[src/rtl/serial_tx_pkg.sv]
// serial_tx_pkg: shared FSM state type and serial line levels for serial_frame_tx.
package serial_tx_pkg;
    typedef enum logic [2:0] {IDLE, START, DATA, PARITY, STOP} tx_state_e;
    localparam logic LINE_IDLE  = 1'b0;
    localparam logic LINE_START = 1'b1;
    localparam logic LINE_STOP  = 1'b0;
endpackage

[src/rtl/bit_period_timer.sv]
// bit_period_timer: divides Clk into bit periods of BIT_CYCLES clocks.
//   Clk     in  clock
//   Rst_l   in  asynchronous active-low reset
//   restart in  forces the count to 0 on the next edge (new frame begins)
//   tick    out high in the last cycle of each period
module bit_period_timer #(
    parameter int BIT_CYCLES = 1
) (
    input  logic Clk,
    input  logic Rst_l,
    input  logic restart,
    output logic tick
);
    localparam int CW = BIT_CYCLES > 1 ? $clog2(BIT_CYCLES) : 1;
    logic [CW-1:0] count_q, count_d;
    assign tick    = count_q == CW'(BIT_CYCLES - 1);
    assign count_d = (restart || tick) ? '0 : count_q + CW'(1);
    always_ff @(posedge Clk or negedge Rst_l) begin
        if (!Rst_l) count_q <= '0;
        else        count_q <= count_d;
    end
endmodule

[src/rtl/serial_frame_tx.sv]
// serial_frame_tx: buffered parallel-to-serial frame transmitter (start, data MSB first, optional even parity, stop).
//   Clk, Rst_l  clock, asynchronous active-low reset
//   In_Data     word to transmit, captured on In_Valid && In_Ready
//   In_Valid    In_Data valid
//   In_Ready    one-entry buffer is empty
//   Serial_Tx   registered serial line, idle 0
//   Bit_Strobe  first cycle of every bit period
//   Busy        frame on the line
//   Frame_Done  last cycle of the stop bit
module serial_frame_tx
    import serial_tx_pkg::*;
#(
    parameter int DATA_W     = 4,
    parameter int BIT_CYCLES = 1,
    parameter bit PARITY_EN  = 1
) (
    input  logic              Clk,
    input  logic              Rst_l,
    input  logic [DATA_W-1:0] In_Data,
    input  logic              In_Valid,
    output logic              In_Ready,
    output logic              Serial_Tx,
    output logic              Bit_Strobe,
    output logic              Busy,
    output logic              Frame_Done
);
    localparam int BW = $clog2(DATA_W + 1);
    tx_state_e         state_q, state_d;
    logic [DATA_W-1:0] buf_q, buf_d, shift_q, shift_d;
    logic [BW-1:0]     bitcnt_q, bitcnt_d;
    logic              par_q, par_d, rdy_q, rdy_d;
    logic              tx_q, tx_d, busy_q, busy_d, strb_q, strb_d;
    logic              load, tick, accept;

    bit_period_timer #(.BIT_CYCLES(BIT_CYCLES)) u_timer (
        .Clk     (Clk),
        .Rst_l   (Rst_l),
        .restart (load),
        .tick    (tick)
    );

    // A buffered word starts a frame from IDLE or straight out of the last stop cycle.
    assign load   = !rdy_q && (state_q == IDLE || (state_q == STOP && tick));
    assign accept = In_Valid && rdy_q;
    assign rdy_d  = load ? 1'b1 : accept ? 1'b0 : rdy_q;
    assign buf_d  = accept ? In_Data : buf_q;

    always_comb begin
        state_d  = state_q;
        shift_d  = shift_q;
        bitcnt_d = bitcnt_q;
        par_d    = par_q;
        case (state_q)
            START:   if (tick) state_d = DATA;
            DATA: if (tick) begin
                shift_d  = shift_q << 1;
                bitcnt_d = bitcnt_q + BW'(1);
                if (bitcnt_q == BW'(DATA_W - 1)) state_d = PARITY_EN ? PARITY : STOP;
            end
            PARITY:  if (tick) state_d = STOP;
            STOP:    if (tick) state_d = IDLE;
            default: state_d = state_q;
        endcase
        if (load) begin
            state_d  = START;
            shift_d  = buf_q;
            bitcnt_d = '0;
            par_d    = ^buf_q;
        end
        // Outputs are registered, so they are computed from the next state.
        tx_d   = state_d == START  ? LINE_START :
                 state_d == DATA   ? shift_d[DATA_W-1] :
                 state_d == PARITY ? par_d :
                 state_d == STOP   ? LINE_STOP : LINE_IDLE;
        busy_d = state_d != IDLE;
        strb_d = busy_d && (tick || state_q == IDLE);
    end

    always_ff @(posedge Clk or negedge Rst_l) begin
        if (!Rst_l) begin
            state_q  <= IDLE;
            buf_q    <= '0;
            shift_q  <= '0;
            bitcnt_q <= '0;
            par_q    <= 1'b0;
            rdy_q    <= 1'b1;
            tx_q     <= LINE_IDLE;
            busy_q   <= 1'b0;
            strb_q   <= 1'b0;
        end else begin
            state_q  <= state_d;
            buf_q    <= buf_d;
            shift_q  <= shift_d;
            bitcnt_q <= bitcnt_d;
            par_q    <= par_d;
            rdy_q    <= rdy_d;
            tx_q     <= tx_d;
            busy_q   <= busy_d;
            strb_q   <= strb_d;
        end
    end

    assign In_Ready   = rdy_q;
    assign Serial_Tx  = tx_q;
    assign Busy       = busy_q;
    assign Bit_Strobe = strb_q;
    // Decoded purely from flops: stop state in the final cycle of its period.
    assign Frame_Done = state_q == STOP && tick;
endmodule

[config.mk]
export PLATFORM = ihp-sg13g2
export DESIGN_NAME = serial_frame_tx
export DESIGN_NICKNAME = d
export VERILOG_FILES = /design/src/rtl/serial_tx_pkg.sv /design/src/rtl/bit_period_timer.sv /design/src/rtl/serial_frame_tx.sv
export SDC_FILE = /design/constraint.sdc
export NUM_CORES = 1
export LEC_CHECK = 0
export BUFFER_PORTS_ARGS = -buffer_cell sg13g2_buf_2
export CAP_MARGIN = 5
export CORE_AREA = 20 20 83 86
export CTS_BUF_LIST = sg13g2_buf_8
export CTS_CLUSTER_SIZE = 6
export DETAILED_ROUTE_END_ITERATION = 8
export DIE_AREA = 0 0 103 106
export GPL_ROUTABILITY_DRIVEN = 1
export SYNTH_ARGS = -nofsm -noshare
export SYNTH_HDL_FRONTEND = slang
export SYNTH_SLANG_ARGS = --single-unit
[constraint.sdc]
create_clock -name Clk -period 3 [get_ports Clk]
set_clock_uncertainty 0.1 [all_clocks]
set_input_delay 0.6 -clock Clk [delete_from_list [all_inputs] [get_ports Clk]]
set_output_delay 0.6 -clock Clk [all_outputs]
set_load 0.02 [all_outputs]
## Word-level counts from Yosys, hierarchy flattened

Cells that the tools add are included.

- Bits in registers: 20
- Input bits: 7
- Output and inout port bits: 5
- Logic and storage cells: 57

- $add $sub $neg: 2
- Equal/unequal tests: 9
- Muxes and demuxes: 20
- Bitwise logic cells: 1
- Reductions and logical operators: 14

Operators with widths:

| operator | count |
|---|---|
| 2-to-1 mux 3 bit | 9 |
| == test 3 x 2 -> 1 bit (second input constant) | 5 |
| 2-to-1 mux 4 bit | 3 |
| one-hot mux 3 bit (4 select lines) | 1 |
| 2-to-1 mux 1 bit | 7 |
| == test 3 x 1 -> 1 bit (second input constant) | 2 |
| logical AND 1 bit | 4 |
| nonzero test 2 bit | 2 |
| XOR reduction 4 bit | 1 |
| adder 3 x 1 -> 3 bit (second input constant) | 1 |
| == test 3 bit (second input constant) | 1 |
| logical NOT 3 bit | 1 |
| logical OR 1 bit | 3 |
| nonzero test 3 bit | 1 |
| != test 2 bit (second input constant) | 1 |
| AND reduction 2 bit | 1 |
| adder 1 bit (second input constant) | 1 |
| logical NOT 1 bit | 1 |
| inverter 1 bit | 1 |

## Longest topological paths before layout

Gate-level depths: netlist of the first run.

- Depth after elaboration: 9
- Depth in mapped cells: 5
- Gate-level depth less buffers: 4

## Hierarchy

From an unflattened synthesis of the first run, not the netlist that was laid out.

- Cells, all modules: 85
- Area, all modules: 1,616.6 um^2

By module, submodules not included:

| module | instances | cells an instance | area each (um^2) | seq. area each (um^2) |
|---|---|---|---|---|
| serial_frame_tx | 1 | 83 | 1,602.0 | 930.8 |
| bit_period_timer | 1 | 2 | 14.5 | 0.0 |

## Worst setup path before layout of the first run

OpenSTA, ideal clock, no wires.

- Path type: register to output
- From: register state_q[1]
- To: output Frame_Done
- Arrival time: 0.570 ns
- Data required time: 2.300 ns
- Path slack: 1.730 ns
- Stages on the path, launching flop included: 4
- Buffers on the path: 1
- Path through: dfrbpq_1 -> buf_16 -> nor2_2 -> and2_1

- Word-level cells in the longest chain between the ends: 2

RTL lines:

| element | RTL line | text |
|---|---|---|
| start, declared | serial_frame_tx.sv:28 | `tx_state_e state_q, state_d;` |
| start signal, assigned | serial_frame_tx.sv:91 | `state_q <= state_d;` |
| == test 3 bit | serial_frame_tx.sv:108 | `assign Frame_Done = state_q == STOP && tick;` |
| logical AND 1 bit | serial_frame_tx.sv:108 |  |
| end, declared | serial_frame_tx.sv:25 | `output logic Frame_Done` |

Every way passes these cells.

## Final worst setup path of the first run

- From: register state_q[0]
- To: output Frame_Done

The elaborated chain is that of the path after synthesis.

==> results of run 1 <==
-- final timing paths --
kind	slack [ns]	to
max in group asynchronous	1.92	Serial_Tx
max reg2reg	1.90	bitcnt_q[2]
min	0.19	par_q
min in group asynchronous	0.58	buf_q[2]
max	1.55	Frame_Done
min reg2reg	0.19	par_q
-- layout by cell type (no fill, tap or decap) --
| master | count |
|---|---|
| o21ai_1 | 8 |
| buf_1 | 4 |
| or4_1 | 1 |
| a221oi_1 | 2 |
| or2_2 | 1 |
| and2_1 | 4 |
| inv_1 | 6 |
| a21o_1 | 1 |
| buf_8 | 5 |
| nand2_2 | 1 |
| nand2_1 | 10 |
| a22oi_1 | 4 |
| mux2_1 | 3 |
| buf_2 | 11 |
| nand3_1 | 4 |
| nor2_2 | 1 |
| nor2_1 | 6 |
| xnor2_1 | 4 |
| nand2b_1 | 3 |
| nor2b_1 | 1 |
| dfrbpq_1 | 19 |
| a21oi_1 | 5 |
-- stage by stage --
stage,setup WS [ns],area (um^2)
2_1_floorplan,1.73,1590
3_3_place_gp,1.67,1670
3_5_place_dp,1.65,1670
4_1_cts,1.54,1800
5_1_grt,1.49,1800
6_report,1.55,1800
-- cell families after synthesis --
| kind of cell | Yosys count | synth area share (%) |
|---|---|---|
| XOR/XNOR | 4 | 3.65 |
| AND/OR/NAND/NOR | 32 | 17.1 |
| flip-flops | 19 | 58.5 |
| buffers and inverters | 6 | 4.56 |
| AO/OA/AOI/OAI | 20 | 12.8 |
| multiplexers | 3 | 3.42 |
-- per-layer routing --
layer,global-route usage (%),vias to the layer above,share of wire [%]
Metal1,-,347,-
Metal2,9.61,296,55
Metal3,5.17,8,43
Metal4,0,0,2.1
Metal5,0,-,0
-- power groups by stage --
stage / Combinational, uW / Sequential [uW] / Clock, uW
3_3_place_gp: 292 / 563 / 0
5_1_grt: 326 / 574 / 202
6_report: 296 / 563 / 189
2_1_floorplan: 230 / 568 / 0
4_1_cts: 298 / 565 / 193
3_5_place_dp: 295 / 567 / 0
-- area by class of cell --
type,count,area [um^2]
fill,230,1980
sequential,19,931
multi-input combinational,59,588
timing repair buffer,15,129
clock buffer,5,118
inverter,5,27.2
clock inverter,1,5.44
-- Yosys cell counts --
cell type  instances
nand2b_1           3
or4_1              1
and2_1             4
xnor2_1            4
nand2_1           10
nor2_1             6
nor2b_1            1
nand3_1            4
or2_2              1
inv_1              5
a21o_1             1
nor2_2             1
mux2_1             3
nand2_2            1
o21ai_1            8
a21oi_1            5
buf_16             1
a22oi_1            4
a221oi_1           2
dfrbpq_1          19
-- critical path: stages (launching register included) --
cell      delay (ns)
dfrbpq_1        0.23
nor2_2          0.16
and2_1          0.12
buf_2           0.09
-- flip-flops by register name, summed over array words and instances, names as in the netlist --
signal,count
Bit_Strobe,1
state_q,3
In_Ready,1
shift_q,4
bitcnt_q,3
Busy,1
buf_q,4
Serial_Tx,1
par_q,1
==> results.json, run 1 <==
{
  "synth_nets": 91,
  "crit_arrival_ns": 0.75,
  "final.min_clock_period_ns": 1.45,
  "tns_ns": 0,
  "die_y_um": 106,
  "fin_cells": 104,
  "clock_latency_ns": 0.14,
  "track_usage_pct": 3.53,
  "antenna_found_initial": 0,
  "outcome": "complete, no violations",
  "grt_max_degree": 9,
  "sw_frac_of_total_pct": 27.2,
  "final_hold_viol_count": 0,
  "slew_headroom_pct": 89.2,
  "cts_buffer_depth": 2,
  "ir_worst_vdd_uv": 5170,
  "rr_startpoint": "state_q[2]",
  "grt_first_pass_wirelength_um": 3950,
  "p_leak_uw": 0.133,
  "hp-class": "reg -> reg",
  "wl_metal3_um": 1080,
  "p_clk_share_pct": 18.0,
  "reg2regPathDepth": 5,
  "intPower_uw": 763,
  "crit_type": "reg -> out",
  "maxCapViolCount": 0,
  "ctsResizeCount": 0,
  "gp_congestion": 0.474,
  "final_util_pct": 47.6,
  "drive_above_1_share_pct": 18.3,
  "core-area_um2": 3770,
  "synth.cell_area_um2": 1590,
  "hpwl_um": 1890,
  "grt_pass1_vias": 642,
  "postCtsSetupBuffers": 0,
  "routed_via_density": 6.26,
  "cts-root-buf": "buf_8",
  "cts_tree": "built",
  "die_w_um": 103,
  "cts_buffers": 5,
  "htreeDepth": 2,
  "cts_hold_buffers": 0,
  "grt_setup_unrepaired": "no",
  "drt_wl_total_um": 2510,
  "ys_ff_latch": 19,
  "timing.final.crit_share_pct": 48.3,
  "clock.fmax_mhz": 690,
  "numPortBuffers": 11,
  "drv_fanout": 0,
  "synth_area_leaders": "dfrbpq_1 (59%), nand2_1 (4.6%), o21ai_1 (4.6%)",
  "cp.required_ns": 2.30,
  "ys_seq_area_share_pct": 58.5,
  "placementRows": 16,
  "whs_ns": 0.186,
  "endpoint_kind": "output port",
  "wl_per_cell_um": 24.1,
  "p_sw_uw": 285,
  "netlist.area_leader.share_pct": 58.5,
  "drc": 0,
  "yosysWarnings": 1,
  "min_from": "par_q",
  "diodes": 0,
  "holdPathStages": 2,
  "startpoint": "state_q[0]",
  "synth_area_per_cell_um2": 18.9,
  "area_growth_pct": 13.0,
  "critPathLaunchType": "register",
  "setup_viol": 0,
  "worst_pin_slew_ns": 0.270,
  "dieArea_um2": 10900,
  "fin_nets": 112,
  "taps": 0,
  "ios": 12,
  "ant_nets": 0,
  "place_inst": 98,
  "slew_violations": 0,
  "pwr-share-seq_pct": 53.8,
  "yosysTopAreaCell": "dfrbpq_1",
  "yosysUniqueCellTypes": 20,
  "start_util_pct": 42.2,
  "metal2Wirelength_um": 1380,
  "powerDensity_nw_per_um2": 583,
  "worst-path-max-fanout": 8,
  "drtPass1Iterations": 4,
  "grt_overflow": 0,
  "path_clk_slew_ns": 0.02,
  "synth_cells": 84,
  "pwr-share-comb_pct": 28.2,
  "p_total_uw": 1050,
  "wl_metal4_um": 52,
  "first_iter_violations": 58,
  "clock-sinks": 19,
  "route.vias.total": 651
}
No activity file was read; power rests on OpenSTA's default activity.
==> inputs of run 2 (changes only) <==
Clock period 3 ns to 1.3 ns, I/O delays scaled along.
==> results.json, run 2 (same netlist as run 1, synthesis figures left out) <==
{
  "taps": 0,
  "grt_overflow": 0,
  "fin_nets": 112,
  "wl_metal3_um": 1040,
  "grt_pass1_vias": 632,
  "holdPathStages": 3,
  "powerDensity_nw_per_um2": 1320,
  "wl_per_cell_um": 21.4,
  "setup_viol": 0,
  "min_from": "In_Data[0]",
  "core-area_um2": 3770,
  "worst-path-max-fanout": 8,
  "crit_arrival_ns": 0.77,
  "dieArea_um2": 10900,
  "gp_congestion": 0.473,
  "hp-class": "in -> reg",
  "ant_nets": 0,
  "drtPass1Iterations": 4,
  "p_leak_uw": 0.132,
  "tns_ns": 0,
  "fin_cells": 104,
  "hpwl_um": 1720,
  "outcome": "complete, no violations",
  "timing.final.crit_share_pct": 86.6,
  "cts-root-buf": "buf_8",
  "final.min_clock_period_ns": 1.13,
  "die_w_um": 103,
  "grt_setup_unrepaired": "no",
  "routed_via_density": 5.91,
  "area_growth_pct": 13.1,
  "drt_wl_total_um": 2220,
  "drv_fanout": 0,
  "final_area_um2": 1800,
  "cp.required_ns": 0.94,
  "maxCapViolCount": 0,
  "highest_layer": "Metal4",
  "layout_commonest_cell": "dfrbpq_1",
  "postCtsSetupBuffers": 0,
  "drive_above_1_share_pct": 19.2,
  "reg2regPathDepth": 4,
  "wl_metal4_um": 18,
  "crit_type": "reg -> out",
  "worst_pin_slew_ns": 0.245,
  "ctsResizeCount": 0,
  "placed_cell_area_um2": 1680,
  "final_cell_mix": "dfrbpq_1 (19), buf_2 (12), nand2_1 (10), o21ai_1 (8)",
  "fillers": 226,
  "clock.fmax_mhz": 888,
  "rr_startpoint": "state_q[0]",
  "clock-sinks": 19,
  "ir_worst_vdd_uv": 10100,
  "whs_ns": 0.192,
  "place_inst": 98,
  "reg2reg_slack_ns": 0.25,
  "slew_violations": 0,
  "diodes": 0,
  "final_hold_viol_count": 0,
  "cts_hold_buffers": 0,
  "setup_ws_ns": 0.174,
  "clock_latency_ns": 0.14,
  "critPathLaunchType": "register",
  "cts_buffer_depth": 2,
  "htreeDepth": 2,
  "multiInputGateArea_um2": 588,
  "antenna_found_initial": 0,
  "placementRows": 16,
  "slew_headroom_pct": 90.2,
  "dp_slack_ns": 0.260,
  "path_clk_slew_ns": 0.02,
  "numPortBuffers": 11,
  "route.vias.total": 615,
  "grt_max_degree": 9,
  "first_iter_violations": 27,
  "die_y_um": 106,
  "cts_buffers": 5,
  "endpoint_kind": "output port",
  "track_usage_pct": 3.24,
  "reg2reg_to": "Serial_Tx",
  "metal2Wirelength_um": 1170,
  "register_area_um2": 931,
  "drc": 0,
  "ios": 12,
  "grt_first_pass_wirelength_um": 3740,
  "start_util_pct": 42.2,
  "cts_tree": "built",
  "min_to": "buf_q[0]",
  "largestRegisters": "buf_q (4), shift_q (4)"
}
## run 2: changes by cell type in the layout (fill, tap and decap cells not counted)
cell,previous run,this run
buf_1,4,3
buf_2,11,12
## run 2: worst max-delay path: stages, from the launching register on
cell and delay, ns:
dfrbpq_1 0.23, nor2_2 0.18, and2_1 0.13, buf_2 0.10
## run 2: final cells by class
class / instances / share of cell area (%)
clock buffers: 5 / 6.55
inverters: 5 / 1.51
clock inverters: 1 / 0.302
multi-input cells: 59 / 32.7
flip-flops and latches: 19 / 51.7
repair buffers: 15 / 7.26
## run 2: worst max-delay path by stage
stage	start	end	slack, ns	cells after the start
after floorplan	state_q[0]	Serial_Tx	0.35	4
after global placement	state_q[0]	Serial_Tx	0.25	4
final	state_q[0]	Frame_Done	0.17	3
after detailed placement	state_q[0]	Serial_Tx	0.26	4
after CTS	state_q[0]	Frame_Done	0.17	3
after global routing	state_q[0]	Frame_Done	0.11	3
## run 2: report_power, final
| part | total [uW] | internal (uW) | switching, uW |
|---|---|---|---|
| Sequential | 1310 | 1180 | 134 |
| Combinational | 644 | 298 | 346 |
| Clock | 427 | 285 | 142 |
## run 2: metal layers
layer / GRT usage (%) / up-vias
Metal1: - / 345
Metal2: 7.45 / 265
Metal3: 5.73 / 5
Metal4: 0 / 0
Metal5: 0 / -
## run 2: per-stage QoR
step	power [uW]	utilization [%]
after CTS	2400	47.7
after global placement	1970	44.4
after global routing	2530	47.7
after floorplan	1840	-
final	2380	47.7
after detailed placement	1970	44.4
